This design was run with a modified .lib file in place of the original IHP SG13G2 PDK's. Gate delays, capacitances and power were changed (see the excerpt below), so these are not the results of the original IHP SG13G2. The PDK's .lef, .gds and wire RC files are unchanged.

==> src/rtl/m2_block_scheduler.sv <==
// Purpose: frame-level sequencer for the milestone-2 IDCT; pipelines FS/CT/CS/WS over all blocks and owns the SRAM port.
// Latency: start pulses one cycle after M2_start or after the last required done of a phase; one cycle overhead per phase.
// Backpressure: each phase waits for a fresh rising done from every unit it started; M2_start is ignored while busy.
module m2_block_scheduler #(
  parameter int unsigned NUM_BLOCKS = 2400
) (
  input  logic        CLOCK_50_I,
  input  logic        Resetn,
  input  logic        M2_start,
  output logic        M2_done,
  output logic        FS_start,
  output logic        CT_start,
  output logic        CS_start,
  output logic        WS_start,
  input  logic        FS_done,
  input  logic        CT_done,
  input  logic        CS_done,
  input  logic        WS_done,
  input  logic [17:0] FS_SRAM_address,
  input  logic [17:0] WS_SRAM_address,
  input  logic [15:0] WS_SRAM_write_data,
  input  logic        WS_SRAM_we_n,
  output logic [17:0] SRAM_address,
  output logic [15:0] SRAM_write_data,
  output logic        SRAM_we_n,
  output logic [11:0] fetch_count,
  output logic [11:0] write_count
);

  // Block count in counter width; legal NUM_BLOCKS always fits in 12 bits.
  localparam logic [11:0] BLOCKS_TOTAL = 12'(NUM_BLOCKS);

  typedef enum logic [2:0] {
    S_IDLE,
    S_LI_FS,
    S_LI_CT,
    S_CC_A,
    S_CC_B,
    S_LO_CS,
    S_LO_WS,
    S_DONE
  } state_t;

  state_t state;

  // Previous-cycle done levels, used to find rising edges.
  logic fs_done_q, ct_done_q, cs_done_q, ws_done_q;
  // Sticky "finished since my last start" flags.
  logic fs_flag, ct_flag, cs_flag, ws_flag;

  logic fs_rise, ct_rise, cs_rise, ws_rise;
  logic fs_ok, ct_ok, cs_ok, ws_ok;

  // Only a fresh 0->1 transition counts; a level left high from an older run does not.
  assign fs_rise = FS_done & ~fs_done_q;
  assign ct_rise = CT_done & ~ct_done_q;
  assign cs_rise = CS_done & ~cs_done_q;
  assign ws_rise = WS_done & ~ws_done_q;

  // A rising edge seen this cycle completes the unit without waiting for its flag to register.
  assign fs_ok = fs_flag | fs_rise;
  assign ct_ok = ct_flag | ct_rise;
  assign cs_ok = cs_flag | cs_rise;
  assign ws_ok = ws_flag | ws_rise;

  // Sequencer: state, registered start pulses, sticky done flags and block counters.
  always_ff @(posedge CLOCK_50_I or negedge Resetn) begin
    if (!Resetn) begin
      state       <= S_IDLE;
      M2_done     <= 1'b0;
      FS_start    <= 1'b0;
      CT_start    <= 1'b0;
      CS_start    <= 1'b0;
      WS_start    <= 1'b0;
      fs_done_q   <= 1'b0;
      ct_done_q   <= 1'b0;
      cs_done_q   <= 1'b0;
      ws_done_q   <= 1'b0;
      fs_flag     <= 1'b0;
      ct_flag     <= 1'b0;
      cs_flag     <= 1'b0;
      ws_flag     <= 1'b0;
      fetch_count <= '0;
      write_count <= '0;
    end else begin
      fs_done_q <= FS_done;
      ct_done_q <= CT_done;
      cs_done_q <= CS_done;
      ws_done_q <= WS_done;

      // Pulses last exactly one cycle unless a transition below re-arms them.
      FS_start <= 1'b0;
      CT_start <= 1'b0;
      CS_start <= 1'b0;
      WS_start <= 1'b0;

      // Edges latch into the flags; a start issued below clears its flag (later assignment wins).
      if (fs_rise) fs_flag <= 1'b1;
      if (ct_rise) ct_flag <= 1'b1;
      if (cs_rise) cs_flag <= 1'b1;
      if (ws_rise) ws_flag <= 1'b1;

      case (state)
        S_IDLE: begin
          if (M2_start) begin
            state       <= S_LI_FS;
            M2_done     <= 1'b0;
            fetch_count <= '0;
            write_count <= '0;
            FS_start    <= 1'b1;
            fs_flag     <= 1'b0;
          end
        end

        // Lead-in: fetch block 0.
        S_LI_FS: begin
          if (fs_ok) begin
            state       <= S_LI_CT;
            fetch_count <= fetch_count + 12'd1;
            CT_start    <= 1'b1;
            ct_flag     <= 1'b0;
          end
        end

        // Lead-in: first transform of block 0.
        S_LI_CT: begin
          if (ct_ok) begin
            state    <= S_CC_A;
            CS_start <= 1'b1;
            FS_start <= 1'b1;
            cs_flag  <= 1'b0;
            fs_flag  <= 1'b0;
          end
        end

        // Steady state phase A: CS(k) alongside FS(k+1).
        S_CC_A: begin
          if (cs_ok && fs_ok) begin
            state       <= S_CC_B;
            fetch_count <= fetch_count + 12'd1;
            CT_start    <= 1'b1;
            WS_start    <= 1'b1;
            ct_flag     <= 1'b0;
            ws_flag     <= 1'b0;
          end
        end

        // Steady state phase B: CT(k+1) alongside WS(k); loop while blocks remain to fetch.
        S_CC_B: begin
          if (ct_ok && ws_ok) begin
            write_count <= write_count + 12'd1;
            CS_start    <= 1'b1;
            cs_flag     <= 1'b0;
            if (fetch_count < BLOCKS_TOTAL) begin
              state    <= S_CC_A;
              FS_start <= 1'b1;
              fs_flag  <= 1'b0;
            end else begin
              state <= S_LO_CS;
            end
          end
        end

        // Lead-out: second transform of the last block.
        S_LO_CS: begin
          if (cs_ok) begin
            state    <= S_LO_WS;
            WS_start <= 1'b1;
            ws_flag  <= 1'b0;
          end
        end

        // Lead-out: write back the last block.
        S_LO_WS: begin
          if (ws_ok) begin
            state       <= S_DONE;
            write_count <= write_count + 12'd1;
            M2_done     <= 1'b1;
          end
        end

        // One-cycle completion state; M2_done remains set in idle.
        S_DONE: begin
          state <= S_IDLE;
        end

        default: begin
          state <= S_IDLE;
        end
      endcase
    end
  end

  // SRAM port mux, decoded from the registered state; only WS may ever pull we_n low.
  always_comb begin
    SRAM_address    = '0;
    SRAM_write_data = '0;
    SRAM_we_n       = 1'b1;
    case (state)
      S_LI_FS, S_CC_A: begin
        SRAM_address = FS_SRAM_address;
      end
      S_CC_B, S_LO_WS: begin
        SRAM_address    = WS_SRAM_address;
        SRAM_write_data = WS_SRAM_write_data;
        SRAM_we_n       = WS_SRAM_we_n;
      end
      default: begin
        SRAM_address    = '0;
        SRAM_write_data = '0;
        SRAM_we_n       = 1'b1;
      end
    endcase
  end

endmodule
==> config.mk <==
export PLATFORM = ihp-sg13g2
export DESIGN_NAME = m2_block_scheduler
export DESIGN_NICKNAME = d
export VERILOG_FILES = /design/src/rtl/m2_block_scheduler.sv
export SDC_FILE = /design/constraint.sdc
export NUM_CORES = 1
export LEC_CHECK = 0
export BUFFER_PORTS_ARGS = -buffer_cell sg13g2_buf_2
export CELL_PAD_IN_SITES_DETAIL_PLACEMENT = 1
export CELL_PAD_IN_SITES_GLOBAL_PLACEMENT = 1
export CORE_ASPECT_RATIO = 1.75
export CORE_MARGIN = 20
export CORE_UTILIZATION = 32
export DETAILED_ROUTE_END_ITERATION = 8
export LIB_FILES = /design/modified/sg13g2_stdcell_typ_1p20V_25C.lib
export PLACE_DENSITY = 0.87
export SETUP_SLACK_MARGIN = 0.1
export SLEW_MARGIN = 20
export SYNTH_ARGS = -nofsm -noshare
export SYNTH_HDL_FRONTEND = slang
export SYNTH_SLANG_ARGS = --single-unit
export TNS_END_PERCENT = 5
==> constraint.sdc <==
create_clock -name CLOCK_50_I -period 1.83 [get_ports CLOCK_50_I]
set_clock_uncertainty 0.1 [all_clocks]
set_input_delay 0.366 -clock CLOCK_50_I [delete_from_list [all_inputs] [get_ports CLOCK_50_I]]
set_output_delay 0.366 -clock CLOCK_50_I [all_outputs]
set_load 0.01 [all_outputs]
==> ihp-sg13g2_excerpts/config.mk <==
# Excerpt of ihp-sg13g2/config.mk
# The design's config.mk overrides what is set with ?=.
export DONT_USE_CELLS += \
sg13g2_lgcp_1 \
sg13g2_sighold \
sg13g2_slgcp_1 \
sg13g2_dfrbp_2
export MIN_ROUTING_LAYER    ?= Metal2
export MAX_ROUTING_LAYER    ?= Metal5
==> ihp-sg13g2_excerpts/tech.lef <==
# Excerpt of ihp-sg13g2/lef/sg13g2_tech.lef
LAYER Metal1
  TYPE ROUTING ;
  DIRECTION HORIZONTAL ;
  PITCH 0.42 ;
  WIDTH 0.16 ;
END Metal1
LAYER Metal2
  TYPE ROUTING ;
  DIRECTION VERTICAL ;
  PITCH 0.48 ;
  WIDTH 0.20 ;
END Metal2
LAYER Metal3
  TYPE ROUTING ;
  DIRECTION HORIZONTAL ;
  PITCH 0.42 ;
  WIDTH 0.20 ;
END Metal3
LAYER Metal4
  TYPE ROUTING ;
  DIRECTION VERTICAL ;
  PITCH 0.48 ;
  WIDTH 0.20 ;
END Metal4
LAYER Metal5
  TYPE ROUTING ;
  DIRECTION HORIZONTAL ;
  PITCH 0.42 ;
  WIDTH 0.20 ;
END Metal5
# Excerpt of ihp-sg13g2/lef/sg13g2_stdcell.lef
SITE CoreSite
  CLASS CORE ;
  SIZE 0.48 BY 3.78 ;
END CoreSite
==> ihp-sg13g2_excerpts/setRC.tcl <==
# Excerpt of ihp-sg13g2/setRC.tcl
# Resistance in kohm and capacitance in pF, per um of wire. Final timing uses extracted values instead.
set_layer_rc -layer Metal2 -resistance 2.53519E-03 -capacitance 1.69121E-04
set_layer_rc -layer Metal3 -resistance 1.54329E-03 -capacitance 1.82832E-04
set_layer_rc -layer Metal4 -resistance 6.31424E-04 -capacitance 1.66454E-04
set_layer_rc -layer Metal5 -resistance 6.84051E-04 -capacitance 8.57431E-05
set_wire_rc -signal -resistance 2.07259E-03 -capacitance 1.73072E-04
set_wire_rc -clock -resistance 2.48603E-03 -capacitance 1.44812E-04
==> ihp-sg13g2_excerpts/modified/cells.lib <==
/* modified .lib: these are not the original PDK's values */
/* An excerpt, not the whole library; the values are the modified ones that the flow read. Cells:
   for some kinds of gate, the type with the most instances after synthesis (run 1). It also covers
   part of the worst setup path after layout (run 1). Delay tables are given for some arcs of that
   path, cut to the rows and columns near its slews and loads. Of an arc's conditions, only those
   that set its delay on the path are kept. Further tables are examples, with their first few index
   points only. Other cells, attributes and tables are omitted. */
/* /design/modified/sg13g2_stdcell_typ_1p20V_25C.lib (modified) */
library (sg13g2_stdcell_typ_1p20V_25C) {
  delay_model : table_lookup;
  capacitive_load_unit (1,pf);
  leakage_power_unit : "1pW";
  time_unit : "1ns";
  voltage_unit : "1V";
  nom_voltage : 1.2;
  power_lut_template (POWER_7x7ds1) {
    variable_1 : input_transition_time;
    variable_2 : total_output_net_capacitance;
  }
  lu_table_template (TIMING_DELAY_7x7ds1) {
    variable_1 : input_net_transition;
    variable_2 : total_output_net_capacitance;
  }
  power_lut_template (passive_POWER_7x1ds1) {
    variable_1 : input_transition_time;
  }
  cell (sg13g2_a21oi_1) {
    area : 9.072;
    cell_leakage_power : 58.3833;
    pin (Y) {
      direction : "output";
      function : "!((A1*A2)+B1)";
      max_capacitance : 0.3;
      internal_power () {
        related_pin : "B1";
        rise_power (POWER_7x7ds1) {
          index_1 ("0.0186, 0.0966, 0.174");
          index_2 ("0.001, 0.0234");
          values ( \
            "0.00229297, 0.00275047", \
            "0.00223219, 0.00249601", \
            "0.00238965, 0.00241774" \
          );
        }
      }
    }
    pin (A1) {
      direction : "input";
      capacitance : 0.00259197;
      rise_capacitance : 0.00256789;
      fall_capacitance : 0.00261605;
    }
    pin (A2) {
      direction : "input";
      capacitance : 0.00262256;
      rise_capacitance : 0.00266241;
      fall_capacitance : 0.00258272;
    }
    pin (B1) {
      direction : "input";
      capacitance : 0.00247533;
      rise_capacitance : 0.00253597;
      fall_capacitance : 0.0024147;
    }
  }
  cell (sg13g2_a22oi_1) {
    area : 10.8486;
    pin (Y) {
      direction : "output";
      function : "!((A1*A2)+(B1*B2))";
      max_capacitance : 0.3;
      timing () {
        related_pin : "B2";
        timing_sense : negative_unate;
        timing_type : combinational;
        when : "(A1 * !A2)";
        cell_rise (TIMING_DELAY_7x7ds1) {
          index_1 ("0.0186, 0.0966, 0.174");
          index_2 ("0.001, 0.0234");
          values ( \
            "0.0650061, 0.241118", \
            "0.102035, 0.288148", \
            "0.125552, 0.332991" \
          );
        }
      }
    }
    pin (A1) {
      direction : "input";
      capacitance : 0.0026691;
      rise_capacitance : 0.00264929;
      fall_capacitance : 0.00268892;
    }
    pin (A2) {
      direction : "input";
      capacitance : 0.00266229;
      rise_capacitance : 0.00270647;
      fall_capacitance : 0.00261812;
    }
    pin (B1) {
      direction : "input";
      capacitance : 0.00261257;
      rise_capacitance : 0.00273054;
      fall_capacitance : 0.0024946;
    }
    pin (B2) {
      direction : "input";
      capacitance : 0.00259324;
      rise_capacitance : 0.00264776;
      fall_capacitance : 0.00253872;
    }
  }
  cell (sg13g2_and2_1) {
    area : 9.072;
    cell_leakage_power : 83.9421;
    pin (X) {
      direction : "output";
      function : "(A*B)";
      max_capacitance : 0.3;
      timing () {
        related_pin : "A";
        timing_sense : positive_unate;
        timing_type : combinational;
        cell_rise (TIMING_DELAY_7x7ds1) {
          index_1 ("0.0186, 0.0966");
          index_2 ("0.001, 0.0234, 0.039");
          values ( \
            "0.0961314, 0.195869, 0.259238", \
            "0.142806, 0.243955, 0.307214" \
          );
        }
      }
    }
    pin (A) {
      direction : "input";
      capacitance : 0.00216118;
      rise_capacitance : 0.00216271;
      fall_capacitance : 0.00215963;
    }
    pin (B) {
      direction : "input";
      capacitance : 0.0021557;
      rise_capacitance : 0.00220107;
      fall_capacitance : 0.00211033;
    }
  }
  cell (sg13g2_buf_1) {
    area : 7.2576;
    cell_leakage_power : 80.5314;
    pin (X) {
      direction : "output";
      function : "A";
      max_capacitance : 0.3;
    }
    pin (A) {
      direction : "input";
      capacitance : 0.00190125;
      rise_capacitance : 0.00192589;
      fall_capacitance : 0.0018766;
    }
  }
  cell (sg13g2_buf_2) {
    area : 9.072;
    pin (X) {
      direction : "output";
      function : "A";
      max_capacitance : 0.6;
      timing () {
        related_pin : "A";
        timing_sense : positive_unate;
        timing_type : combinational;
        cell_rise (TIMING_DELAY_7x7ds1) {
          index_1 ("0.174, 0.3294, 0.6408");
          index_2 ("0.001, 0.0468, 0.078");
          values ( \
            "0.129506, 0.209472, 0.257634", \
            "0.168071, 0.252689, 0.300067", \
            "0.221031, 0.316524, 0.363405" \
          );
        }
        cell_fall (TIMING_DELAY_7x7ds1) {
          index_1 ("0.0186, 0.0966");
          index_2 ("0.001, 0.0468");
          values ( \
            "0.0671525, 0.134825", \
            "0.107062, 0.176164" \
          );
        }
      }
    }
    pin (A) {
      direction : "input";
      capacitance : 0.00220018;
      rise_capacitance : 0.00223692;
      fall_capacitance : 0.00216344;
    }
  }
  cell (sg13g2_dfrbpq_1) {
    area : 48.9888;
    cell_leakage_power : 270.573;
    pin (Q) {
      direction : "output";
      function : "IQ";
      max_capacitance : 0.3;
    }
    pin (CLK) {
      direction : "input";
      capacitance : 0.00249271;
      rise_capacitance : 0.00267242;
      fall_capacitance : 0.00228306;
      internal_power () {
        rise_power (passive_POWER_7x1ds1) {
          index_1 ("0.0186, 0.0966");
          values ( \
            "0.0109363, 0.0105539" \
          );
        }
      }
    }
    pin (D) {
      direction : "input";
      capacitance : 0.00127766;
      rise_capacitance : 0.00126858;
      fall_capacitance : 0.00128675;
    }
    pin (RESET_B) {
      direction : "input";
      capacitance : 0.00457799;
      rise_capacitance : 0.00458693;
      fall_capacitance : 0.00457054;
    }
    ff (IQ,IQN) {
      clear : "RESET_B'";
      clocked_on : "CLK";
      next_state : "D";
    }
  }
  cell (sg13g2_dfrbpq_2) {
    area : 50.8032;
    pin (Q) {
      direction : "output";
      function : "IQ";
      max_capacitance : 0.6;
      timing () {
        related_pin : "CLK";
        timing_sense : non_unate;
        timing_type : rising_edge;
        cell_fall (TIMING_DELAY_7x7ds1) {
          index_1 ("0.0186, 0.0966");
          index_2 ("0.001, 0.0468");
          values ( \
            "0.32692, 0.449171", \
            "0.400571, 0.522681" \
          );
        }
      }
    }
    pin (CLK) {
      direction : "input";
      capacitance : 0.00250115;
      rise_capacitance : 0.00268116;
      fall_capacitance : 0.00229114;
    }
    pin (D) {
      direction : "input";
      capacitance : 0.00128095;
      rise_capacitance : 0.001272;
      fall_capacitance : 0.00128992;
    }
    pin (RESET_B) {
      direction : "input";
      capacitance : 0.00461765;
      rise_capacitance : 0.00462697;
      fall_capacitance : 0.00460988;
    }
    ff (IQ,IQN) {
      clear : "RESET_B'";
      clocked_on : "CLK";
      next_state : "D";
    }
  }
  cell (sg13g2_inv_1) {
    area : 5.4432;
    cell_leakage_power : 23.9412;
    pin (Y) {
      direction : "output";
      function : "!(A)";
      max_capacitance : 0.3;
      timing () {
        related_pin : "A";
        timing_sense : negative_unate;
        timing_type : combinational;
        cell_rise (TIMING_DELAY_7x7ds1) {
          index_1 ("0.0186, 0.0966");
          index_2 ("0.001, 0.0234, 0.039");
          values ( \
            "0.0232381, 0.0959335, 0.144795", \
            "0.0450117, 0.143938, 0.194746" \
          );
        }
      }
    }
    pin (A) {
      direction : "input";
      capacitance : 0.00232263;
      rise_capacitance : 0.00236455;
      fall_capacitance : 0.00228073;
    }
  }
  cell (sg13g2_mux2_1) {
    area : 18.144;
    cell_leakage_power : 194.608;
    pin (X) {
      direction : "output";
      function : "(!S*A0)+(S*A1)";
      max_capacitance : 0.3;
      timing () {
        related_pin : "S";
        timing_sense : negative_unate;
        timing_type : combinational;
        when : "(A0 * !A1)";
        cell_fall (TIMING_DELAY_7x7ds1) {
          index_1 ("0.0966, 0.174");
          index_2 ("0.001, 0.0234");
          values ( \
            "0.335384, 0.464094", \
            "0.376869, 0.505348" \
          );
        }
      }
    }
    pin (A0) {
      direction : "input";
      capacitance : 0.00319763;
      rise_capacitance : 0.00324646;
      fall_capacitance : 0.00314879;
    }
    pin (A1) {
      direction : "input";
      capacitance : 0.0033173;
      rise_capacitance : 0.00336594;
      fall_capacitance : 0.00326867;
    }
    pin (S) {
      direction : "input";
      capacitance : 0.00580786;
      rise_capacitance : 0.00586108;
      fall_capacitance : 0.00575463;
    }
  }
  cell (sg13g2_nand2_1) {
    area : 7.2576;
    cell_leakage_power : 29.2484;
    pin (Y) {
      direction : "output";
      function : "!(A*B)";
      max_capacitance : 0.3;
      timing () {
        related_pin : "A";
        timing_sense : negative_unate;
        timing_type : combinational;
        cell_rise (TIMING_DELAY_7x7ds1) {
          index_1 ("0.0186, 0.0966, 0.174");
          index_2 ("0.001, 0.0234");
          values ( \
            "0.0311237, 0.118999", \
            "0.0598767, 0.177433", \
            "0.0742256, 0.223732" \
          );
        }
      }
    }
    pin (A) {
      direction : "input";
      capacitance : 0.00268391;
      rise_capacitance : 0.00272271;
      fall_capacitance : 0.00264512;
    }
    pin (B) {
      direction : "input";
      capacitance : 0.00276965;
      rise_capacitance : 0.00287931;
      fall_capacitance : 0.00265999;
    }
  }
  cell (sg13g2_nor2_1) {
    area : 7.2576;
    cell_leakage_power : 34.8279;
    pin (Y) {
      direction : "output";
      function : "!(A+B)";
      max_capacitance : 0.3;
    }
    pin (A) {
      direction : "input";
      capacitance : 0.00367922;
      rise_capacitance : 0.00364474;
      fall_capacitance : 0.00371371;
    }
    pin (B) {
      direction : "input";
      capacitance : 0.00353206;
      rise_capacitance : 0.00362125;
      fall_capacitance : 0.00344286;
    }
  }
  cell (sg13g2_nor2_2) {
    area : 10.8864;
    pin (Y) {
      direction : "output";
      function : "!(A+B)";
      max_capacitance : 0.3;
      timing () {
        related_pin : "B";
        timing_sense : negative_unate;
        timing_type : combinational;
        cell_fall (TIMING_DELAY_7x7ds1) {
          index_1 ("0.0186, 0.0966");
          index_2 ("0.001, 0.0234");
          values ( \
            "0.0264745, 0.0637979", \
            "0.0517686, 0.116647" \
          );
        }
      }
    }
    pin (A) {
      direction : "input";
      capacitance : 0.00702202;
      rise_capacitance : 0.0069667;
      fall_capacitance : 0.00707734;
    }
    pin (B) {
      direction : "input";
      capacitance : 0.00678123;
      rise_capacitance : 0.00695886;
      fall_capacitance : 0.00660359;
    }
  }
  cell (sg13g2_nor3_2) {
    area : 16.3296;
    pin (Y) {
      direction : "output";
      function : "!(A+B+C)";
      max_capacitance : 0.6;
      timing () {
        related_pin : "B";
        timing_sense : negative_unate;
        timing_type : combinational;
        cell_rise (TIMING_DELAY_7x7ds1) {
          index_1 ("0.0186, 0.0966");
          index_2 ("0.001, 0.0468");
          values ( \
            "0.0866947, 0.360989", \
            "0.119586, 0.399974" \
          );
        }
      }
    }
    pin (A) {
      direction : "input";
      capacitance : 0.00696922;
      rise_capacitance : 0.00688963;
      fall_capacitance : 0.00704882;
    }
    pin (B) {
      direction : "input";
      capacitance : 0.00695968;
      rise_capacitance : 0.00695768;
      fall_capacitance : 0.00696166;
    }
    pin (C) {
      direction : "input";
      capacitance : 0.00674194;
      rise_capacitance : 0.00694921;
      fall_capacitance : 0.00653465;
    }
  }
  cell (sg13g2_o21ai_1) {
    area : 9.072;
    cell_leakage_power : 53.1888;
    pin (Y) {
      direction : "output";
      function : "!((A1+A2)*B1)";
      max_capacitance : 0.3;
      timing () {
        related_pin : "A1";
        timing_sense : negative_unate;
        timing_type : combinational;
        cell_rise (TIMING_DELAY_7x7ds1) {
          index_1 ("0.0186, 0.0966");
          index_2 ("0.001, 0.0234, 0.039");
          values ( \
            "0.0995938, 0.333204, 0.493166", \
            "0.142069, 0.381488, 0.541871" \
          );
        }
      }
      internal_power () {
        related_pin : "B1";
        rise_power (POWER_7x7ds1) {
          index_1 ("0.0186, 0.0966, 0.174");
          index_2 ("0.001, 0.0234, 0.039");
          values ( \
            "0.00203685, 0.00265452, 0.00264535", \
            "0.00185239, 0.00237064, 0.00241751", \
            "0.00203072, 0.00219666, 0.00236066" \
          );
        }
      }
    }
    pin (A1) {
      direction : "input";
      capacitance : 0.00374242;
      rise_capacitance : 0.00384524;
      fall_capacitance : 0.0036396;
    }
    pin (A2) {
      direction : "input";
      capacitance : 0.00370807;
      rise_capacitance : 0.00391557;
      fall_capacitance : 0.00350056;
    }
    pin (B1) {
      direction : "input";
      capacitance : 0.00356269;
      rise_capacitance : 0.00366258;
      fall_capacitance : 0.0034628;
    }
  }
  cell (sg13g2_or3_1) {
    area : 12.7008;
    cell_leakage_power : 67.0577;
    pin (X) {
      direction : "output";
      function : "(A+B+C)";
      max_capacitance : 0.3;
      timing () {
        related_pin : "A";
        timing_sense : positive_unate;
        timing_type : combinational;
        cell_rise (TIMING_DELAY_7x7ds1) {
          index_1 ("0.0186, 0.0966");
          index_2 ("0.001, 0.0234, 0.039");
          values ( \
            "0.0703665, 0.144095, 0.191739", \
            "0.114932, 0.18909, 0.23669" \
          );
        }
      }
    }
    pin (A) {
      direction : "input";
      capacitance : 0.00262017;
      rise_capacitance : 0.00263086;
      fall_capacitance : 0.0026095;
    }
    pin (B) {
      direction : "input";
      capacitance : 0.00255291;
      rise_capacitance : 0.00259002;
      fall_capacitance : 0.00251579;
    }
    pin (C) {
      direction : "input";
      capacitance : 0.00242711;
      rise_capacitance : 0.00252438;
      fall_capacitance : 0.00232985;
    }
  }
  cell (sg13g2_xnor2_1) {
    area : 14.5152;
    cell_leakage_power : 75.9591;
    pin (Y) {
      direction : "output";
      function : "!(A^B)";
      max_capacitance : 0.3;
      timing () {
        related_pin : "A";
        timing_sense : non_unate;
        timing_type : combinational;
        cell_rise (TIMING_DELAY_7x7ds1) {
          index_1 ("0.0186, 0.0966, 0.174");
          index_2 ("0.001, 0.0234");
          values ( \
            "0.100633, 0.344868", \
            "0.151585, 0.404379", \
            "0.183237, 0.455779" \
          );
        }
      }
    }
    pin (A) {
      direction : "input";
      capacitance : 0.0053407;
      rise_capacitance : 0.00537223;
      fall_capacitance : 0.00530917;
    }
    pin (B) {
      direction : "input";
      capacitance : 0.00483389;
      rise_capacitance : 0.00485413;
      fall_capacitance : 0.00481366;
    }
  }
}
(results with the modified .lib)
The excerpt's cells in the synthesized netlist (run 1) --
Cells by type:
- dfrbpq_1 | number 40, area 1959.6 µm²
- o21ai_1 | number 36, area 326.6 µm²
- inv_1 | number 28, area 152.4 µm²
- nor2_1 | number 26, area 188.7 µm²
- a21oi_1 | number 23, area 208.7 µm²
- and2_1 | number 21, area 190.5 µm²
- a22oi_1 | number 20, area 217.0 µm²
- nand2_1 | number 15, area 108.9 µm²
- buf_1 | number 9, area 65.3 µm²
- or3_1 | number 7, area 88.9 µm²
- mux2_1 | number 4, area 72.6 µm²
- buf_2 | number 2, area 18.1 µm²
- xnor2_1 | number 1, area 14.5 µm²
- nor2_2 | number 1, area 10.9 µm²
- types not in the excerpt (19) | number 56, area 626.0 µm²
- total | number 289, area 4248.6 µm²

Cell delays on the worst setup path of the routed design (run 1) --
Extracted parasitics: loads include the wires, and delays are computed at the effective capacitance, not at the whole load.
Start of the path: path kind reg-to-reg, clock arrival at the launching flip-flop 0.1837 ns
Arcs:
- dfrbpq_2 | pins CLK->Q, transitions rise->fall, input wire delay 0.0000 ns, slew at the input 0.0300 ns, output load 0.0113 pF, arc delay 0.3652 ns, output arrival 0.5489 ns
- nor2b_2 | pins B_N->Y, transitions fall->fall, input wire delay 0.0001 ns, slew at the input 0.0603 ns, output load 0.0056 pF, arc delay 0.1283 ns, output arrival 0.6773 ns
- a22oi_1 | pins B2->Y, transitions fall->rise, input wire delay 0.0001 ns, slew at the input 0.0522 ns, output load 0.0143 pF, arc delay 0.1883 ns, output arrival 0.8657 ns
- buf_2 | pins A->X, transitions rise->rise, input wire delay 0.0002 ns, slew at the input 0.2050 ns, output load 0.0086 pF, arc delay 0.1507 ns, output arrival 1.0166 ns
- nor2_2 | pins B->Y, transitions rise->fall, input wire delay 0.0001 ns, slew at the input 0.0406 ns, output load 0.0128 pF, arc delay 0.0573 ns, output arrival 1.0740 ns
- buf_2 | pins A->X, transitions fall->fall, input wire delay 0.0001 ns, slew at the input 0.0700 ns, output load 0.0204 pF, arc delay 0.1225 ns, output arrival 1.1966 ns
- nor3_2 | pins B->Y, transitions fall->rise, input wire delay 0.0002 ns, slew at the input 0.0485 ns, output load 0.0078 pF, arc delay 0.1406 ns, output arrival 1.3373 ns
- mux2_1 | pins S->X, transitions rise->fall, input wire delay 0.0001 ns, slew at the input 0.1392 ns, output load 0.0018 pF, arc delay 0.3628 ns, output arrival 1.7002 ns
At the end point: data arrival time 1.7002 ns, data required time 1.6654 ns, slack -0.0348 ns

(results with the modified .lib)
==> results of run 1 <==
==> routing by layer <==
metal,track usage (%),wire [um]
Metal2,27.1,9880
Metal4,0.424,929
Metal5,0,0
Metal3,8.37,4200
==> cell families (layout without fill, tap and decap cells) <==
group                  count (synthesis)  count (layout)  synth area share [%]
buffers and inverters                 40             256                  5.89
AND/OR/NAND/NOR                      118             118                  25.9
XOR/XNOR                               2               2                 0.683
multiplexers                           4               4                  1.71
flip-flops                            40              40                  46.1
AO/OA/AOI/OAI                         85              85                  19.7
==> timing repair <==
item / 4_1_cts / 5_1_grt
gates resized for setup: 56 / 22
pin swaps: 26 / 43
setup buffers: 10 / 6
setup endpoints to repair: 64 / 65
==> through the flow <==
step / power [uW] / worst slack, ps / cells / hold WS (ps)
after floorplan: 2260 / -163 / 289 / 329
after global placement: 2900 / -38.6 / 473 / 411
after detailed placement: 2960 / -122 / 473 / 416
after CTS: 3930 / -9.30 / 499 / 210
after global routing: 4320 / -130 / 505 / 202
final: 4110 / -34.8 / 505 / 216
==> cell usage in the layout, fill, tap and decap left out, types with 2 or more instances in the layout <==
cell and count:
a21o_1 2, a21oi_1 17, a21oi_2 7, a221oi_1 3, a22oi_1 20, and2_1 21, buf_1 64, buf_16 6
buf_2 134, buf_8 23, dfrbpq_1 29, dfrbpq_2 11, inv_1 27, mux2_1 4, nand2_1 13, nand2_2 2
nand2b_1 10, nand2b_2 2, nand3_1 8, nand3b_1 2, nand4_1 4, nor2_1 23, nor2_2 4, nor2b_1 5
nor2b_2 4, nor3_1 2, nor3_2 3, nor4_2 2, o21ai_1 36, or3_1 7, or3_2 2
==> worst register-to-register path: stages, from the launching register on <==
cell,delay (ps)
dfrbpq_2,370
nor2b_2,130
a22oi_1,190
buf_2,150
nor2_2,60
buf_2,120
nor3_2,140
mux2_1,360
==> power breakdown <==
part	switching [uW]	internal, uW	total [uW]
logic	900	1010	1910
clock network	216	451	667
registers	76.3	1460	1530
total	1190	2920	4110
==> path summary, 6_finish.rpt <==
check	to	slack, ps
max in group asynchronous	CT_start$_DFF_PN0_	690
setup / recovery	fetch_count[10]$_DFFE_PN0P_	-30
setup reg to reg	fetch_count[10]$_DFFE_PN0P_	-30
min in group asynchronous	write_count[5]$_DFFE_PN0P_	450
hold reg to reg	write_count[11]$_DFFE_PN0P_	510
hold / removal	fs_done_q$_DFF_PN0_	220
==> layout make-up <==
type / count / area [um2]
clock buffer: 16 / 263
sequential: 40 / 1980
timing repair buffer: 212 / 2250
multi-input combinational: 209 / 2130
fill: 929 / 6040
inverter: 28 / 154
==> flow_summary.json, run 1 <==
{
  "worst-path-buf-inv": 2,
  "ys_top_cells_by_area": "dfrbpq_1 (46%), o21ai_1 (7.7%), a22oi_1 (5.1%)",
  "crit_slowest_cell": "dfrbpq_2",
  "status": "finished with violations",
  "drtPass1Iterations": 4,
  "final_util_pct": 52.9,
  "dieArea_um2": 24500,
  "drv_slew": 0,
  "post-route-cell-area_um2": 6770,
  "rsz0062_at_grt": "yes",
  "peakVddDrop_mv": 5.49,
  "antenna_found_initial": 0,
  "p_per_area_nw_per_um2": 607,
  "largestRegisters": "fetch_count x12, write_count x12, state x3",
  "diodes": 0,
  "violations": "setup timing",
  "crit_start": "state[1]$_DFFE_PN0P_",
  "crit_chain": "nor2b_2 -> a22oi_1 -> buf_2 -> nor2_2 -> buf_2 -> nor3_2 -> mux2_1",
  "hold_depth": 1,
  "avgSynthCellArea_um2": 14.7,
  "ant_nets": 0,
  "yosysWarnings": 1,
  "worst_r2r_path_depth": 7,
  "yosys.area.top_type": "dfrbpq_1",
  "required_ps": 1670,
  "synthFlopType": "dfrbpq_1",
  "wl_per_cell_um": 29.7,
  "finalSetupTns_ps": -55.6,
  "syn_to_final_growth_pct": 59.4,
  "dpl.hpwl_um": 12000,
  "p_leak_uw": 0.175,
  "drv_fanout": 0,
  "die_h_um": 192,
  "hp-start": "FS_done",
  "slew_headroom_pct": 89.8,
  "yosys.area.top_type_share_pct": 46.1,
  "setup_slack_ps": -34.8,
  "core-area_um2": 12800,
  "hold_path_class": "in2reg",
  "min_period_over_period_pct": 102,
  "clk_latency_ps": 190,
  "max_cap_violations": 0,
  "grt_pass1_wl_um": 21500,
  "ys_seq_area_share_pct": 46.1,
  "tritoncts": "done",
  "path_common_cell": "buf_2",
  "syn-num-nets": 349,
  "endpoint_kind": "register",
  "placedInstanceArea_um2": 5830,
  "place_congestion": 0.494,
  "worstSetupPathType": "reg2reg",
  "clock_path_buffers": 2,
  "syn-instance-count": 289,
  "syn_area_um2": 4250,
  "clock-sinks": 40,
  "cp-start-kind": "register",
  "cp.arrival_ps": 1700,
  "routed_wl_um": 15000,
  "period_minus_slack_ps": 1860,
  "path_clk_slew_ps": 30,
  "critPathTopFamily": "flip-flops",
  "numCtsBuffers": 9,
  "grt_pass1_vias": 2804,
  "num_rows": 39,
  "drive_gt1_share_pct": 40.2,
  "nets": 560,
  "yosysMostFrequentCell": "dfrbpq_1",
  "die_x_um": 127,
  "htreeDepth": 3,
  "worst_pin_slew_ps": 256,
  "cp.depth": 7,
  "viasPerCell": 5.84,
  "grt_max_degree": 9,
  "grt_overflow": 0,
  "r2r-start": "state[1]$_DFFE_PN0P_",
  "drcViolationCount": 0,
  "cts_root_buffer": "buf_8",
  "vias": 2947,
  "fmax_mhz": 536,
  "synth_cell_types": 33,
  "postCtsHoldBufs": 0,
  "path_max_fanout": 3,
  "synth-seq-cells": 40,
  "initial_utilization_pct": 33.2,
  "finalHoldViolations": 0,
  "taps": 0,
  "synth_common_cells": "dfrbpq_1 (40), o21ai_1 (36), inv_1 (28)",
  "io_buffer_count": 123,
  "grt_usage_pct": 8.38,
  "ios": 124,
  "critical_path.max_stage_delay_ps": 370,
  "setup_viol": 5,
  "drtIter0Drc": 228
}
No activity file was read; power rests on OpenSTA's default activity.
==> run 2: changes to the inputs <==
--- a/config.mk
+++ b/config.mk
@@ -16,2 +16,3 @@
 export PLACE_DENSITY = 0.87
+export REMOVE_ABC_BUFFERS = 1
 export SETUP_SLACK_MARGIN = 0.1
--- a/constraint.sdc
+++ b/constraint.sdc
@@ -4,2 +4,2 @@
 set_output_delay 0.366 -clock CLOCK_50_I [all_outputs]
-set_load 0.01 [all_outputs]
+set_load 0.005 [all_outputs]
(results with the modified .lib)
==> flow_summary.json, run 2 (synthesized netlist as in run 1, its figures left out) <==
{
  "final_cell_mix": "buf_2 (144), buf_1 (60), dfrbpq_1 (38)",
  "postCtsHoldBufs": 0,
  "setup_viol": 15,
  "critPathTopFamily": "buffers and inverters",
  "worst-path-buf-inv": 4,
  "min_period_over_period_pct": 109,
  "clock_path_buffers": 2,
  "drv_slew": 0,
  "placedInstanceArea_um2": 5880,
  "initial_utilization_pct": 33.2,
  "post-route-cell-area_um2": 6480,
  "critical_path.max_stage_delay_ps": 370,
  "syn_to_final_growth_pct": 52.4,
  "cp-start-kind": "register",
  "wl_metal4_um": 343,
  "worstSetupPathType": "reg2reg",
  "nets": 563,
  "dpl.hpwl_um": 11900,
  "period_minus_slack_ps": 1990,
  "p_leak_uw": 0.177,
  "routed-wl-metal3_um": 4340,
  "numCtsBuffers": 9,
  "required_ps": 1660,
  "finalSetupTns_ps": -864,
  "endpoint_kind": "register",
  "diodes": 0,
  "setup_slack_ps": -160,
  "fmax_mhz": 503,
  "drv_fanout": 0,
  "peakVddDrop_mv": 7.89,
  "path_common_cell": "buf_2",
  "drive_gt1_share_pct": 36.9,
  "finalHoldViolations": 0,
  "rsz0062_at_grt": "yes",
  "finish.cell_count_without_fillers": 501,
  "highest_layer": "Metal4",
  "die_x_um": 127,
  "vias": 2898,
  "finalPower_uw": 3890,
  "antenna_found_initial": 0,
  "placed_cells": 481,
  "largestRegisters": "fetch_count x12, write_count x12, state x3",
  "grt_overflow": 0,
  "max_cap_violations": 0,
  "hold_path_class": "in2reg",
  "die_h_um": 192,
  "grt_pass1_wl_um": 21200,
  "wl_per_cell_um": 29.4,
  "core-area_um2": 12800,
  "routed_wl_um": 14700,
  "cts_root_buffer": "buf_8",
  "dieArea_um2": 24500,
  "slew_headroom_pct": 86.2,
  "drtIter0Drc": 179,
  "ios": 124,
  "taps": 0,
  "drt-metal2-wl_um": 10000,
  "htreeDepth": 3,
  "crit_chain": "buf_1 -> buf_2 -> buf_8 -> nor2b_2 -> nand3b_1 -> a221oi_1 -> buf_2 -> o21ai_1 -> a21oi_1",
  "ant_nets": 0,
  "final_common_cell": "buf_2",
  "grt_usage_pct": 8.15,
  "drtPass1Iterations": 4,
  "p_per_area_nw_per_um2": 601,
  "clock-sinks": 40,
  "tritoncts": "done",
  "violations": "setup timing",
  "cp.arrival_ps": 1820,
  "worst_pin_slew_ps": 347,
  "drcViolationCount": 0,
  "path_clk_slew_ps": 30,
  "io_buffer_count": 123,
  "status": "finished with violations",
  "clk_latency_ps": 180,
  "place_congestion": 0.488,
  "grt_max_degree": 9,
  "grt_pass1_vias": 2795,
  "num_rows": 39,
  "path_max_fanout": 5,
  "crit_slowest_cell": "dfrbpq_2",
  "viasPerCell": 5.78,
  "fill_cells": 957
}
run 2: changes by cell type in the layout (fill, tap and decap cells not counted), moves of 3 or more:
cell,before,now
buf_2,134,144
dfrbpq_1,29,38
a21oi_2,7,4
buf_16,6,3
buf_8,23,16
a21oi_1,17,20
buf_1,64,60
dfrbpq_2,11,2
run 2: stage by stage:
| stage | util [%] | setup slack [ps] | hold WS [ps] |
|---|---|---|---|
| final | 50.6 | -160 | 217 |
| after CTS | 49.9 | -100 | 211 |
| after global placement | 45.9 | -41.0 | 410 |
| after detailed placement | 45.9 | -118 | 413 |
| after floorplan | - | -948 | 329 |
| after global routing | 50.6 | -240 | 200 |
run 2: worst register-to-register path, stage delays in order (launching register included):
cell      delay [ps]
dfrbpq_2         370
buf_1            110
buf_2            110
buf_8             90
nor2b_2          150
nand3b_1         140
a221oi_1         270
buf_2            170
o21ai_1          100
a21oi_1          110
run 2: layout make-up:
cell class / count / area [um2] / share of cell area, %
clock buffer: 9 / 212 / 3.28
inverter: 28 / 152 / 2.35
timing repair buffer: 215 / 2060 / 31.8
sequential: 40 / 1960 / 30.3
multi-input combinational: 209 / 2090 / 32.3
run 2: report_power, final:
group | switching (uW) | internal [uW]
registers | 64.3 | 1450
clock network | 211 | 403
logic | 857 | 912
total | 1130 | 2760
run 2: worst paths after layout:
kind	endpoint	cells after the start	startpoint	slack, ps
min in group asynchronous	fetch_count[0]$_DFFE_PN0P_	1	Resetn	440
worst min register to register	write_count[11]$_DFFE_PN0P_	2	write_count[11]$_DFFE_PN0P_	500
worst min-delay path	fs_done_q$_DFF_PN0_	1	FS_done	220
worst max-delay path	fetch_count[3]$_DFFE_PN0P_	9	state[1]$_DFFE_PN0P_	-160
worst max register to register	fetch_count[3]$_DFFE_PN0P_	9	state[1]$_DFFE_PN0P_	-160
max in group asynchronous	ct_done_q$_DFF_PN0_	3	Resetn	660
run 2: timing repair:
| action | CTS | global route |
|---|---|---|
| setup endpoints to repair | 63 | 68 |
| setup buffers | 7 | 4 |
| pin swaps | 44 | 18 |
| gates resized for setup | 38 | 13 |
run 2: routing by layer:
metal	GRT usage [%]	vias up
Metal1	-	1466
Metal5	0	-
Metal4	0.135	0
Metal3	8.37	55
Metal2	26.4	1377
